## src/rtl/easyaxi_pkg.sv

```systemverilog
// easyaxi_pkg: shared AXI burst/response constants and the queued request control word
package easyaxi_pkg;
    localparam int AXI_LEN_W  = 8;
    localparam int AXI_SIZE_W = 3;

    localparam logic [1:0] BURST_FIXED = 2'b00;
    localparam logic [1:0] BURST_INCR  = 2'b01;
    localparam logic [1:0] BURST_WRAP  = 2'b10;
    localparam logic [1:0] BURST_RSV   = 2'b11;

    localparam logic [1:0] RESP_OKAY   = 2'b00;
    localparam logic [1:0] RESP_EXOKAY = 2'b01;
    localparam logic [1:0] RESP_SLVERR = 2'b10;
    localparam logic [1:0] RESP_DECERR = 2'b11;

    // id and address widths are per-instance, so only the fixed-width fields live here
    typedef struct packed {
        logic [AXI_LEN_W-1:0]  len;
        logic [AXI_SIZE_W-1:0] size;
        logic [1:0]            burst;
        logic                  decerr;
    } req_ctrl_t;

    // WRAP lengths that form a power-of-two window; anything else degrades to INCR
    function automatic logic wrap_len_ok(input logic [AXI_LEN_W-1:0] len);
        return len inside {8'd1, 8'd3, 8'd7, 8'd15};
    endfunction
endpackage

```

## src/rtl/easyaxi_slv_ost_if.sv

```systemverilog
// easyaxi_slv_ost_if: AXI read-address and read-data channel bundle
interface easyaxi_slv_ost_if
    import easyaxi_pkg::*;
#(
    parameter int ID_W   = 4,
    parameter int ADDR_W = 16,
    parameter int DATA_W = 32
);
    logic                  arvalid;
    logic                  arready;
    logic [ID_W-1:0]       arid;
    logic [ADDR_W-1:0]     araddr;
    logic [AXI_LEN_W-1:0]  arlen;
    logic [AXI_SIZE_W-1:0] arsize;
    logic [1:0]            arburst;
    logic                  rvalid;
    logic                  rready;
    logic [ID_W-1:0]       rid;
    logic [DATA_W-1:0]     rdata;
    logic [1:0]            rresp;
    logic                  rlast;

    modport master (
        output arvalid, arid, araddr, arlen, arsize, arburst, rready,
        input  arready, rvalid, rid, rdata, rresp, rlast
    );
    modport slave (
        input  arvalid, arid, araddr, arlen, arsize, arburst, rready,
        output arready, rvalid, rid, rdata, rresp, rlast
    );
endinterface

```

## src/rtl/easyaxi_sync_fifo.sv

```systemverilog
// easyaxi_sync_fifo: single-clock FIFO with registered full/empty and same-cycle push/pop
module easyaxi_sync_fifo #(
    parameter int WIDTH = 8,
    parameter int DEPTH = 4
) (
    input  logic             clk,
    input  logic             rst,
    input  logic             push,
    input  logic             pop,
    input  logic [WIDTH-1:0] wdata,
    output logic [WIDTH-1:0] rdata,
    output logic             full,
    output logic             empty
);
    localparam int AW = $clog2(DEPTH);

    logic [WIDTH-1:0] mem [DEPTH];
    logic [AW-1:0]    wr_ptr, rd_ptr;
    logic [AW:0]      cnt, cnt_nxt;
    logic             do_push, do_pop;

    assign do_push = push & ~full;
    assign do_pop  = pop & ~empty;
    assign rdata   = mem[rd_ptr];

    // Occupancy after this cycle's push/pop, used to register the flags
    always_comb cnt_nxt = cnt + (AW+1)'(do_push) - (AW+1)'(do_pop);

    // Storage array, no reset needed
    always_ff @(posedge clk) begin
        if (do_push) mem[wr_ptr] <= wdata;
    end

    // Pointers, occupancy and registered flags
    always_ff @(posedge clk) begin
        if (rst) begin
            wr_ptr <= '0;
            rd_ptr <= '0;
            cnt    <= '0;
            full   <= 1'b0;
            empty  <= 1'b1;
        end else begin
            if (do_push) wr_ptr <= wr_ptr + AW'(1);
            if (do_pop) rd_ptr <= rd_ptr + AW'(1);
            cnt   <= cnt_nxt;
            full  <= cnt_nxt == (AW+1)'(DEPTH);
            empty <= cnt_nxt == '0;
        end
    end
endmodule

```

## src/rtl/easyaxi_slv_ost.sv

```systemverilog
// easyaxi_slv_ost: AXI read-only slave with queued outstanding requests served in order
module easyaxi_slv_ost
    import easyaxi_pkg::*;
#(
    parameter int          ID_W      = 4,
    parameter int          ADDR_W    = 16,
    parameter int          DATA_W    = 32,
    parameter int          OST_DEPTH = 4,
    parameter int          RD_LAT    = 3,
    parameter logic [63:0] BASE_ADDR = '0,
    parameter logic [63:0] RANGE     = 64'd1 << ADDR_W
) (
    input logic               clk,
    input logic               rst,
    easyaxi_slv_ost_if.slave  axi_slv
);
    localparam int FW = ID_W + ADDR_W + $bits(req_ctrl_t);

    typedef enum logic [1:0] {S_IDLE, S_WAIT, S_DATA} state_t;

    state_t            state, state_nxt;
    logic              full, empty, push, pop, ar_decerr, last;
    req_ctrl_t         ar_ctrl, h_ctrl, ctrl;
    logic [FW-1:0]     fifo_wdata, fifo_rdata;
    logic [ID_W-1:0]   h_id, cur_id;
    logic [ADDR_W-1:0] h_addr, start, addr, addr_nxt;
    logic [ADDR_W-1:0] nb, len_b, bound, wrap_nxt, incr_nxt;
    logic [7:0]        idx;
    logic [3:0]        cnt;

    assign ar_decerr = (64'(axi_slv.araddr) < BASE_ADDR) || (64'(axi_slv.araddr) >= BASE_ADDR + RANGE);
    assign ar_ctrl   = '{len: axi_slv.arlen, size: axi_slv.arsize, burst: axi_slv.arburst, decerr: ar_decerr};
    assign fifo_wdata = {axi_slv.arid, axi_slv.araddr, ar_ctrl};
    assign {h_id, h_addr, h_ctrl} = fifo_rdata;
    assign push = axi_slv.arvalid & ~full;
    assign axi_slv.arready = ~full;

    easyaxi_sync_fifo #(.WIDTH(FW), .DEPTH(OST_DEPTH)) u_fifo (
        .clk   (clk),
        .rst   (rst),
        .push  (push),
        .pop   (pop),
        .wdata (fifo_wdata),
        .rdata (fifo_rdata),
        .full  (full),
        .empty (empty)
    );

    assign last = idx == ctrl.len;

    // Address of the following beat; INCR is recomputed from the aligned start so it never drifts
    always_comb begin
        nb       = ADDR_W'(1) << ctrl.size;
        len_b    = (ADDR_W'(ctrl.len) + ADDR_W'(1)) << ctrl.size;
        bound    = start & ~(len_b - ADDR_W'(1));
        wrap_nxt = (addr + nb == bound + len_b) ? bound : addr + nb;
        incr_nxt = (start & ~(nb - ADDR_W'(1))) + ((ADDR_W'(idx) + ADDR_W'(1)) << ctrl.size);
        addr_nxt = ctrl.burst == BURST_FIXED ? addr :
                   ctrl.burst == BURST_RSV ? '0 :
                   (ctrl.burst == BURST_WRAP && wrap_len_ok(ctrl.len)) ? wrap_nxt : incr_nxt;
    end

    // Engine state register
    always_ff @(posedge clk) begin
        if (rst) state <= S_IDLE;
        else state <= state_nxt;
    end

    // Engine next state and FIFO pop; decode errors skip the wait phase entirely
    always_comb begin
        state_nxt = state;
        pop       = 1'b0;
        case (state)
            S_IDLE: begin
                if (!empty) begin
                    pop       = 1'b1;
                    state_nxt = h_ctrl.decerr ? S_DATA : S_WAIT;
                end
            end
            S_WAIT: if (cnt == '0) state_nxt = S_DATA;
            S_DATA: if (axi_slv.rready) state_nxt = last ? S_IDLE : ctrl.decerr ? S_DATA : S_WAIT;
            default: state_nxt = S_IDLE;
        endcase
    end

    // Current request, beat address/index and per-beat wait counter
    always_ff @(posedge clk) begin
        if (rst) begin
            cur_id <= '0;
            start  <= '0;
            addr   <= '0;
            ctrl   <= '0;
            idx    <= '0;
            cnt    <= '0;
        end else if (pop) begin
            cur_id <= h_id;
            start  <= h_addr;
            addr   <= h_addr;
            ctrl   <= h_ctrl;
            idx    <= '0;
            cnt    <= 4'(RD_LAT);
        end else if (state == S_WAIT && cnt != '0) begin
            cnt <= cnt - 4'd1;
        end else if (state == S_DATA && axi_slv.rready && !last) begin
            addr <= addr_nxt;
            idx  <= idx + 8'd1;
            cnt  <= 4'(RD_LAT);
        end
    end

    assign axi_slv.rvalid = state == S_DATA;
    assign axi_slv.rlast  = axi_slv.rvalid & last;
    assign axi_slv.rid    = cur_id;
    assign axi_slv.rdata  = ctrl.decerr ? '0 : DATA_W'({cur_id, addr});
    assign axi_slv.rresp  = ctrl.decerr ? RESP_DECERR :
                            (ctrl.burst == BURST_RSV || (last && &cur_id)) ? RESP_SLVERR : RESP_OKAY;
endmodule

```

## src/flat_wrapper.sv

```systemverilog
// flat-port wrapper written by rule: the top's interface ports become plain ports
module easyaxi_slv_ost_flat import easyaxi_pkg::*;
#(
    parameter int          ID_W      = 4,
    parameter int          ADDR_W    = 16,
    parameter int          DATA_W    = 32,
    parameter int          OST_DEPTH = 4,
    parameter int          RD_LAT    = 3,
    parameter logic [63:0] BASE_ADDR = '0,
    parameter logic [63:0] RANGE     = 64'd1 << ADDR_W
)
  (clk, rst, axi_slv_arvalid, axi_slv_arid, axi_slv_araddr, axi_slv_arlen, axi_slv_arsize, axi_slv_arburst, axi_slv_rready, axi_slv_arready, axi_slv_rvalid, axi_slv_rid, axi_slv_rdata, axi_slv_rresp, axi_slv_rlast);
  easyaxi_slv_ost_if #(.ID_W(ID_W), .ADDR_W(ADDR_W), .DATA_W(DATA_W)) axi_slv_i ();
  input logic clk;
  input logic rst;
  input wire logic [$bits(axi_slv_i.arvalid)-1:0] axi_slv_arvalid;
  input wire logic [$bits(axi_slv_i.arid)-1:0] axi_slv_arid;
  input wire logic [$bits(axi_slv_i.araddr)-1:0] axi_slv_araddr;
  input wire logic [$bits(axi_slv_i.arlen)-1:0] axi_slv_arlen;
  input wire logic [$bits(axi_slv_i.arsize)-1:0] axi_slv_arsize;
  input wire logic [$bits(axi_slv_i.arburst)-1:0] axi_slv_arburst;
  input wire logic [$bits(axi_slv_i.rready)-1:0] axi_slv_rready;
  output wire logic [$bits(axi_slv_i.arready)-1:0] axi_slv_arready;
  output wire logic [$bits(axi_slv_i.rvalid)-1:0] axi_slv_rvalid;
  output wire logic [$bits(axi_slv_i.rid)-1:0] axi_slv_rid;
  output wire logic [$bits(axi_slv_i.rdata)-1:0] axi_slv_rdata;
  output wire logic [$bits(axi_slv_i.rresp)-1:0] axi_slv_rresp;
  output wire logic [$bits(axi_slv_i.rlast)-1:0] axi_slv_rlast;
  assign axi_slv_i.arvalid = axi_slv_arvalid;
  assign axi_slv_i.arid = axi_slv_arid;
  assign axi_slv_i.araddr = axi_slv_araddr;
  assign axi_slv_i.arlen = axi_slv_arlen;
  assign axi_slv_i.arsize = axi_slv_arsize;
  assign axi_slv_i.arburst = axi_slv_arburst;
  assign axi_slv_i.rready = axi_slv_rready;
  assign axi_slv_arready = axi_slv_i.arready;
  assign axi_slv_rvalid = axi_slv_i.rvalid;
  assign axi_slv_rid = axi_slv_i.rid;
  assign axi_slv_rdata = axi_slv_i.rdata;
  assign axi_slv_rresp = axi_slv_i.rresp;
  assign axi_slv_rlast = axi_slv_i.rlast;
  easyaxi_slv_ost #(.ID_W(ID_W), .ADDR_W(ADDR_W), .DATA_W(DATA_W), .OST_DEPTH(OST_DEPTH), .RD_LAT(RD_LAT), .BASE_ADDR(BASE_ADDR), .RANGE(RANGE)) u_core (.clk(clk), .rst(rst), .axi_slv(axi_slv_i));
endmodule
```

## config.mk

```make
export PLATFORM = ihp-sg13g2
export DESIGN_NAME = easyaxi_slv_ost_flat
export DESIGN_NICKNAME = d
export VERILOG_FILES = /design/src/rtl/easyaxi_pkg.sv /design/src/rtl/easyaxi_slv_ost_if.sv /design/src/rtl/easyaxi_sync_fifo.sv /design/src/rtl/easyaxi_slv_ost.sv /design/src/flat_wrapper.sv
export SDC_FILE = /design/constraint.sdc
export NUM_CORES = 1
export LEC_CHECK = 0
export ABC_CLOCK_PERIOD_IN_PS = 3250
export BUFFER_PORTS_ARGS = -buffer_cell sg13g2_buf_2
export CAP_MARGIN = 40
export CORE_ASPECT_RATIO = 2
export CORE_UTILIZATION = 30
export DETAILED_ROUTE_END_ITERATION = 6
export GPL_ROUTABILITY_DRIVEN = 0
export PLACE_DENSITY_LB_ADDON = 0.3
export RECOVER_POWER = 25
export SETUP_SLACK_MARGIN = 0.2
export SYNTH_ARGS = -nofsm -noshare
export SYNTH_HDL_FRONTEND = slang
export SYNTH_SLANG_ARGS = --single-unit
```

## constraint.sdc

```tcl
create_clock -name clk -period 3.25 [get_ports clk]
set_input_delay 0.65 -clock clk [delete_from_list [all_inputs] [get_ports clk]]
set_output_delay 0.65 -clock clk [all_outputs]
set_load 0.05 [all_outputs]
```

## Word level (Yosys, flattened, before mapping)

Memories as Yosys holds them, arrays and structs flattened. A register that Yosys moved wholly into a read port is not among the register bits.
Index checks and enable logic that the tools add are counted.

- Register bits: 73
- Bits in writable memories: 132
- Bits of input ports: 37
- Output and inout bits: 41
- Word-level logic and storage cells: 107
- Memories: 1

Memories:

| memory | depth | width | rd ports | clocked after Yosys merged registers in | wr ports | RTL line | source |
|---|---|---|---|---|---|---|---|
| u_core.u_fifo.mem | 4 | 33 | 1 | 1 | 1 | easyaxi_sync_fifo.sv:17 | `logic [WIDTH-1:0] mem [DEPTH];` |

- $add $sub $neg: 13
- Equal/unequal tests: 16
- Shift-type cells: 3
- Multiplexer cells: 26
- Bitwise operators: 11
- Reduce and logical (&&, ||, !) cells: 21

Operator list:

| kind | number |
|---|---|
| $mux 16 | 7 |
| $add 16x16->16 | 3 |
| $and 16x16->16 | 2 |
| $not 16->16 | 2 |
| $shl 16x3->16 | 2 |
| $sub 16x1->16 const B | 2 |
| $mux 2 | 11 |
| $mux 20 | 1 |
| $add 8x1->9 const B | 2 |
| $eq 16x16->1 | 1 |
| $shl 1x3->16 const A | 1 |
| $add 8x1->8 const B | 1 |
| $eq 8x1->1 const B | 1 |
| $eq 8x2->1 const B | 1 |
| $eq 8x3->1 const B | 1 |
| $eq 8x4->1 const B | 1 |
| $eq 8x8->1 | 1 |
| $mux 4 | 2 |
| $ne 2x2->1 const B | 4 |
| $reduce_bool 4->1 | 2 |
| $eq 2x2->1 const B | 3 |
| $pmux 2 s3 | 1 |
| $reduce_and 3->1 | 2 |
| $logic_and 1x1->1 | 5 |
| 20 further kinds | 31 |

## Logic depth before layout (Yosys ltp)

Gate-level depths: netlist of run 1.

- Word-level depth: 14
- Gate-level depth with buffers: 23
- Mapped depth without buffers: 14

## Modules after synthesis

From an unflattened synthesis of run 1, not the netlist that was laid out.

- Cells, all modules: 1632
- Area total of the unflattened synthesis: 26806.6 um^2

Modules (own cells, without submodules):

| module | times used | cells an instance | area an instance (um^2) |
|---|---|---|---|
| easyaxi_slv_ost | 1 | 1236 | 14704.6 |
| easyaxi_sync_fifo | 1 | 396 | 12102.0 |

## Worst setup path after synthesis of run 1

Ideal clock, no wire load.

- Kind: flip-flop to flip-flop
- Start point: register u_core.ctrl[8] in the netlist's numbering
- End point: register u_core.addr[14]
- Library setup time: 0.121 ns
- Data arrival time: 2.645 ns
- Data required time: 3.129 ns
- Slack: 0.484 ns
- Cell stages (with the launch flop): 23
- Buffers on the path: 8
- Path through: dfrbpq_1 -> buf_8 -> and4_1 -> buf_8 -> buf_16 -> and4_2 -> nor4_1 -> or3_1 -> buf_2 -> and2_1 -> buf_2 -> nor4_2 -> buf_8 -> mux2_1 -> a22oi_1 -> a21o_1 -> o21ai_1 -> or4_1 -> buf_4 -> or3_1 -> buf_4 -> mux2_1 -> or3_1

- Word-level cells in the longest chain between the ends: 14
- Elaborated cells between the ends (all ways): 25
- Those cells by class: add/sub: 3; eq/ne: 6; shift: 1; mux: 7; bitwise: 2; reduce/logical: 6

RTL lines:

| item | RTL line | source |
|---|---|---|
| start, declared | easyaxi_slv_ost.sv:23 | `req_ctrl_t ar_ctrl, h_ctrl, ctrl;` |
| start signal, assigned | easyaxi_slv_ost.sv:99 | `ctrl <= h_ctrl;` |
| $add 8x1->9 | easyaxi_slv_ost.sv:54 | `len_b = (ADDR_W'(ctrl.len) + ADDR_W'(1)) << ctrl.size;` |
| $shl 16x3->16 | easyaxi_slv_ost.sv:54 |  |
| $sub 16x1->16 | easyaxi_slv_ost.sv:55 | `bound = start & ~(len_b - ADDR_W'(1));` |
| $not 16->16 | easyaxi_slv_ost.sv:55 |  |
| $and 16x16->16 | easyaxi_slv_ost.sv:55 |  |
| $add 16x16->16 | easyaxi_slv_ost.sv:56 | `wrap_nxt = (addr + nb == bound + len_b) ? bound : addr + nb;` |
| $eq 16x16->1 | easyaxi_slv_ost.sv:56 |  |
| $mux 16 | easyaxi_slv_ost.sv:56 |  |
| $mux 16 | easyaxi_slv_ost.sv:60 | `(ctrl.burst == BURST_WRAP && wrap_len_ok(ctrl.len)) ? wrap_nxt : incr_nxt;` |
| $mux 16 | easyaxi_slv_ost.sv:59 | `ctrl.burst == BURST_RSV ? '0 :` |
| $mux 16 | easyaxi_slv_ost.sv:58 | `addr_nxt = ctrl.burst == BURST_FIXED ? addr :` |
| $mux 16 | easyaxi_slv_ost.sv:104 | `end else if (state == S_DATA && axi_slv.rready && !last) begin` |
| $mux 16 | easyaxi_slv_ost.sv:102 | `end else if (state == S_WAIT && cnt != '0) begin` |
| $mux 16 | easyaxi_slv_ost.sv:95 | `end else if (pop) begin` |
| end signal, assigned | easyaxi_slv_ost.sv:98 | `addr <= h_addr;` |
| end signal, assigned | easyaxi_slv_ost.sv:105 | `addr <= addr_nxt;` |
| end, declared | easyaxi_slv_ost.sv:26 | `logic [ADDR_W-1:0] h_addr, start, addr, addr_nxt;` |

Parallel ways exist; a longest one is shown, timed or not. The select of a mux whose other input is x is not followed.
A chain may end at the register's enable or synchronous reset.

## Worst setup path after layout of run 1

- Start point: register u_core.ctrl[6] in the netlist's numbering
- End point: register u_core.addr[12]

Same word-level chain as after synthesis.

==> impl_metrics.env, run 1 <==
export IMPL_status="completed"
export IMPL_detail_route_antenna_nets=0
export IMPL_r2r_end="u_core.addr[12]"
export IMPL_via_per_inst=6.563
export IMPL_final_common_cell="buf_1"
export IMPL_dpl_cell_area_sq_um=28920
export IMPL_drv_slew=0
export IMPL_finalWorstSetupSlack_ns=0.02873
export IMPL_drc_errors=0
export IMPL_swShare_pct=34.37
export IMPL_finish_utilization_pct=35.08
export IMPL_drv_fanout=0
export IMPL_grt_max_degree=9
export IMPL_comb_power_share_pct=43.3
export IMPL_cts_sinks=206
export IMPL_cts_root_buf="buf_16"
export IMPL_track_usage_pct=7.880
export IMPL_cp_start_kind="flip-flop"
export IMPL_place_ws_ns=-0.3109
export IMPL_num_rows=111
export IMPL_cp_end_kind="flip-flop"
export IMPL_synth_top_flop_cell="dfrbpq_1"
export IMPL_setup_violations=0
export IMPL_worst_ep_required_time_ns=3.37
export IMPL_path_max_fanout=8
export IMPL_finalInstanceArea_sq_um=31160
export IMPL_pin_count=78
export IMPL_synth_area_per_cell_sq_um=16.04
export IMPL_path_class="flip-flop to flip-flop"
export IMPL_min_path_type="flip-flop to flip-flop"
export IMPL_syn_to_final_growth_pct=15.25
export IMPL_first_pass_iters=5
export IMPL_die_x_um=247.3
export IMPL_wl_metal4_um=8672
export IMPL_drt_metal2_wl_um=38800
export IMPL_power_total_mw=13.75
export IMPL_syn_cell_area_sq_um=27040
export IMPL_cp_startpoint="u_core.ctrl[6]"
export IMPL_p_int_mw=9.023
export IMPL_grt_pass1_vias=13049
export IMPL_p_leak_nw=3725
export IMPL_initial_core_util_pct=30.44
export IMPL_routed_wl_metal3_um=21530
export IMPL_antenna_found_initial=0
export IMPL_yosysTopAreaCell="dfrbpq_1"
export IMPL_clock_path_buffers=3
export IMPL_cts_tree="built"
export IMPL_layout_common_cells="buf_1 (277), tiehi (206), dfrbpq_1 (198)"
export IMPL_clkPwrFrac_pct=16.6
export IMPL_seq_power_share_pct=40.2
export IMPL_cp_endpoint="u_core.addr[12]"
export IMPL_r2r_slack_ns=0.03
export IMPL_tightest_slew_ns=0.7897
export IMPL_fin_cells=2105
export IMPL_yosys_warnings=1
export IMPL_clkTransAtPathRegs_ns=0.03
export IMPL_portBuffers=64
export IMPL_relSlewSlack_pct=68.51
export IMPL_ir_drop_uv=7192
export IMPL_drv_cap=0
export IMPL_hold_buffers=0
export IMPL_vias=13816
export IMPL_antenna_cells=0
export IMPL_core_sq_um=88820
export IMPL_dp_hpwl_um=56620
export IMPL_yosysSeqAreaShare_pct=37.32
export IMPL_tap_cells=0
export IMPL_routed_wl_um=69000
export IMPL_p_sw_mw=4.727
export IMPL_dp_cells=2007
export IMPL_drtIter0Drc=1308
export IMPL_cts_buffers=31
export IMPL_rsz0062_at_grt="yes"
export IMPL_clk_latency_ns=0.26
export IMPL_grt_first_pass_wirelength_um=100800
export IMPL_nets=2141
export IMPL_die_area_sq_um=113600
export IMPL_fin_crit_sh_pct=99.12
export IMPL_synthCells=1686
export IMPL_finClkSkew_ns=0.007912
export IMPL_timing_rr_start="u_core.ctrl[6]"
export IMPL_max_freq_mhz=310.4
export IMPL_routedWlPerCell_um=32.78
export IMPL_ys_ff_latch=206
export IMPL_netlist_top_cells_area="dfrbpq_1 (37%), mux2_1 (11%), nand2_1 (4.8%), mux4_1 (4.7%), a21oi_1 (4.3%)"
export IMPL_die_h_um=459.6
export IMPL_period_minus_slack_ns=3.221
export IMPL_reg2regPathDepth=23
export IMPL_htree_levels=2
export IMPL_final_hold_violation_count=0
export IMPL_layout_drive_gt1_share_pct=9.596
export IMPL_power_density_nw_per_um2=441.4
export IMPL_arrival_ns=3.34
export IMPL_ys_types=44
export IMPL_synth_top_area_share_pct=37.32
export IMPL_grt_overflow_total=0
## worst min path at each step
| stage | from | to | slack (ns) | depth (start not counted) |
|---|---|---|---|---|
| 2_1_floorplan | u_core.cnt[3] | u_core.cnt[3] | 0.27 | 1 |
| 3_3_place_gp | u_core.cnt[3] | u_core.cnt[3] | 0.28 | 1 |
| 3_5_place_dp | u_core.cnt[3] | u_core.cnt[3] | 0.29 | 1 |
| 4_1_cts | u_core.cnt[3] | u_core.cnt[3] | 0.30 | 1 |
| 5_1_grt | u_core.cnt[3] | u_core.cnt[3] | 0.31 | 1 |
| 6_report | u_core.cnt[3] | u_core.cnt[3] | 0.30 | 1 |
## timing repair
item / in CTS / in global routing
endpoints found under the setup margin: 15 / 15
gates resized for setup: 33 / 24
setup buffers: 46 / 18
hold endpoints to repair: 0 / 0
pin swaps: 31 / 32
## power by group through the flow
stage               clock (mW)  combinational [mW]  sequential [mW]
finish                    2.28                5.95             5.52
floorplan                    0                4.28             5.36
CTS                       2.30                5.87             5.53
detailed placement           0                5.65             5.56
global placement             0                5.61             5.52
global route              2.39                6.51             5.63
## worst max-delay path, stage by stage, from the launching register on
cell and delay, ns:
dfrbpq_2 0.21, buf_8 0.09, buf_1 0.08, and2_1 0.11, mux2_2 0.13, buf_2 0.09, nor4_2 0.03, buf_2 0.10
nor3_2 0.16, nand4_1 0.23, buf_2 0.15, nor4_2 0.18, buf_8 0.13, buf_2 0.10, nand2_2 0.06, o21ai_1 0.10
xor2_1 0.17, or3_1 0.15, nand4_1 0.13, buf_4 0.12, or3_1 0.20, buf_8 0.11, mux2_1 0.12, o21ai_1 0.10
## routing by layer
| metal | vias to the layer above | global-route usage (%) |
|---|---|---|
| Metal3 | 724 | 8.330 |
| Metal1 | 6684 | - |
| Metal5 | - | 0 |
| Metal4 | 2 | 2.006 |
| Metal2 | 6406 | 23.06 |
## stage by stage
stage / TNS (ns) / hold slack, ns
after floorplan: 0 / 0.2694
after global placement: -3.746 / 0.2846
after detailed placement: -3.594 / 0.2885
after CTS: 0 / 0.2958
after global routing: -1.660 / 0.3105
final: 0 / 0.2953
## registers in the layout (all words and copies together), names as in the netlist, named ones only
name / flops
u_core.u_fifo.rd_ptr: 2
u_core.u_fifo.wr_ptr: 2
u_core.u_fifo.full: 1
u_core.ctrl: 13
u_core.axi_slv.rid: 4
u_core.u_fifo.mem: 132
u_core.start: 16
u_core.state: 2
u_core.u_fifo.cnt: 3
u_core.u_fifo.empty: 1
u_core.addr: 16
u_core.idx: 8
u_core.cnt: 4
## final cells by class
type,count,area [sq um]
inverter,40,225.0
sequential,206,10110
tie,219,1589
multi-input combinational,1220,14530
clock inverter,1,7.258
timing repair buffer,386,3202
fill,5867,57660
clock buffer,33,1497
## synthesized netlist by cell type, types with 20 or more instances
cell / number
nand2_1: 177
nand3_1: 59
a21o_1: 34
xnor2_1: 61
nor2b_1: 20
mux2_1: 171
nand2b_1: 24
buf_2: 36
xor2_1: 34
and2_1: 23
or3_1: 30
o21ai_1: 119
nor3_1: 45
inv_1: 38
buf_8: 22
a21oi_1: 128
dfrbpq_1: 206
mux4_1: 33
a221oi_1: 26
a22oi_1: 21
nor2_1: 96
buf_1: 139
## logic make-up after synthesis
| logic type | count (synthesis) | share of synthesized area [%] |
|---|---|---|
| AOI/OAI and AO/OA | 332 | 12.34 |
| muxes | 204 | 16.13 |
| other | 2 | 0.05369 |
| and+or+nand+nor | 589 | 19.78 |
| DFF | 206 | 37.32 |
| xor gates and xnor gates | 95 | 5.100 |
| buffers and inverters | 258 | 9.274 |
Power figures use the tool's default switching activity.
==> inputs of run 2 (changes only) <==
- CELL_PAD_IN_SITES_DETAIL_PLACEMENT: default -> 0
- CELL_PAD_IN_SITES_GLOBAL_PLACEMENT: default -> 2
==> run 2 against run 1 <==
The flow now finishes with violations (negative setup slack). Routed wire length up 8.0%. Cell area up 4.4%. Sequential power about the same. Final cell count up 5.9%. Global-route usage up 0.65 points. Via count up 2.2%.
==> impl_metrics.env, run 2 (synthesis gave the netlist of run 1 again) <==
export IMPL_arrival_ns=3.45
export IMPL_cts_tree="built"
export IMPL_antenna_found_initial=0
export IMPL_p_leak_nw=3662
export IMPL_top_regs="u_core.u_fifo.mem: 132 flops, u_core.addr: 16 flops, u_core.start: 16 flops"
export IMPL_relSlewSlack_pct=81.44
export IMPL_rsz0062_at_grt="yes"
export IMPL_drv_cap=0
export IMPL_cts_buffers=31
export IMPL_drv_slew=0
export IMPL_via_per_inst=6.333
export IMPL_detail_route_antenna_nets=0
export IMPL_cts_sinks=206
export IMPL_portBuffers=64
export IMPL_drc_errors=0
export IMPL_path_class="flip-flop to flip-flop"
export IMPL_power_density_nw_per_um2=449.7
export IMPL_routed_wl_um=74490
export IMPL_track_usage_pct=8.532
export IMPL_finalInstanceArea_sq_um=32530
export IMPL_max_flop_register="u_core.u_fifo.mem"
export IMPL_largest_reg_flops=132
export IMPL_initial_core_util_pct=30.44
export IMPL_crit_buf_inv=29
export IMPL_clk_latency_ns=0.26
export IMPL_syn_to_final_growth_pct=20.31
export IMPL_routedWlPerCell_um=33.40
export IMPL_die_h_um=459.6
export IMPL_dp_cells=2072
export IMPL_slowest_stage="dfrbpq_2"
export IMPL_max_freq_mhz=300.8
export IMPL_nets=2266
export IMPL_finish_utilization_pct=36.63
export IMPL_routed_wl_metal3_um=24120
export IMPL_htree_levels=2
export IMPL_drv_fanout=0
export IMPL_grt_max_degree=9
export IMPL_first_pass_iters=4
export IMPL_cts_root_buf="buf_16"
export IMPL_pin_count=78
export IMPL_vias=14123
export IMPL_dpl_cell_area_sq_um=29560
export IMPL_drtIter0Drc=1104
export IMPL_failed_checks="negative setup slack"
export IMPL_dp_hpwl_um=61030
export IMPL_cp_start_kind="flip-flop"
export IMPL_drt_metal2_wl_um=45110
export IMPL_layout_common_cells="buf_1 (350), tiehi (206), dfrbpq_1 (198)"
export IMPL_min_path_type="flip-flop to flip-flop"
export IMPL_antenna_cells=0
export IMPL_fin_crit_sh_pct=102.3
export IMPL_finalWorstSetupSlack_ns=-0.07480
export IMPL_layout_drive_gt1_share_pct=11.79
export IMPL_final_common_cell="buf_1"
export IMPL_clkTransAtPathRegs_ns=0.03
export IMPL_grt_first_pass_wirelength_um=107900
export IMPL_setup_violations=8
export IMPL_die_area_sq_um=113600
export IMPL_status="complete, but fails checks"
export IMPL_core_sq_um=88820
export IMPL_cp_end_kind="flip-flop"
export IMPL_grt_pass1_vias=13641
export IMPL_cpPeakStageDelay_ns=0.19
export IMPL_tap_cells=0
export IMPL_die_x_um=247.3
export IMPL_path_max_fanout=5
export IMPL_grt_overflow_total=0
export IMPL_clock_path_buffers=3
export IMPL_wl_metal4_um=5256
export IMPL_final_hold_violation_count=0
export IMPL_ir_drop_uv=9325
export IMPL_period_minus_slack_ns=3.325
export IMPL_num_rows=111
export IMPL_tightest_slew_ns=0.4653
export IMPL_worst_ep_required_time_ns=3.38
export IMPL_finClkSkew_ns=0.009284
export IMPL_fin_cells=2230
export IMPL_cp_top_family="buffers and inverters"
export IMPL_hold_buffers=0
## run 2: cell types whose count changed in the layout (fill, tap and decap cells not counted), sizes merged
cell / change
buf: +125
## run 2: layer usage
| metal | share of wire [%] | global-route usage, % |
|---|---|---|
| Metal5 | 0 | 0 |
| Metal4 | 7.1 | 0.7220 |
| Metal3 | 32 | 9.556 |
| Metal2 | 61 | 25.73 |
## run 2: path summary, 6_finish.rpt
| kind | from | end | slack, ns | cells after the start |
|---|---|---|---|---|
| max | u_core.ctrl[9] | u_core.addr[5] | -0.07 | 37 |
| max reg2reg | u_core.ctrl[9] | u_core.addr[5] | -0.07 | 37 |
| min | u_core.cnt[3] | u_core.cnt[3] | 0.30 | 1 |
| min reg2reg | u_core.cnt[3] | u_core.cnt[3] | 0.30 | 1 |
## run 2: final cells by class
type,instances,area (sq um)
Fill cell,5780,56290
Tie cell,219,1589
Inverter,40,225.0
Clock buffer,33,1497
Timing Repair Buffer,511,4512
Multi-Input combinational cell,1220,14590
Sequential cell,206,10110
Clock inverter,1,7.258
## run 2: what timing repair did
item	in CTS	in global routing
hold endpoints to repair	0	0
pin swaps	48	52
gates resized for setup	59	52
endpoints found under the setup margin	15	15
setup buffers	91	33
## run 2: worst reg2reg max path: cells and delay by family, from the launching register on
kind                   cells  stage delay, ns
XOR/XNOR                   1            0.11
AND/OR/NAND/NOR            4            0.42
flip-flops                 1            0.19
buffers and inverters     29            2.13
AO/OA/AOI/OAI              2            0.20
multiplexers               1            0.13
## run 2: per-stage QoR
step / setup WS, ns / power, mW / hold slack, ns / setup TNS (ns)
finish: -0.07480 / 14.63 / 0.2997 / -0.1924
global route: -0.2332 / 15.43 / 0.3233 / -2.741
CTS: 0.1068 / 14.32 / 0.3088 / 0
detailed placement: -0.1922 / 11.59 / 0.2996 / -2.134
global placement: -0.1522 / 11.54 / 0.2878 / -1.580
floorplan: 0.4836 / 9.635 / 0.2694 / 0
## run 2: where the power goes
group / internal [mW] / switching [mW]
registers: 4.94 / 0.581
clock network: 1.48 / 0.796
logic: 3.15 / 3.68
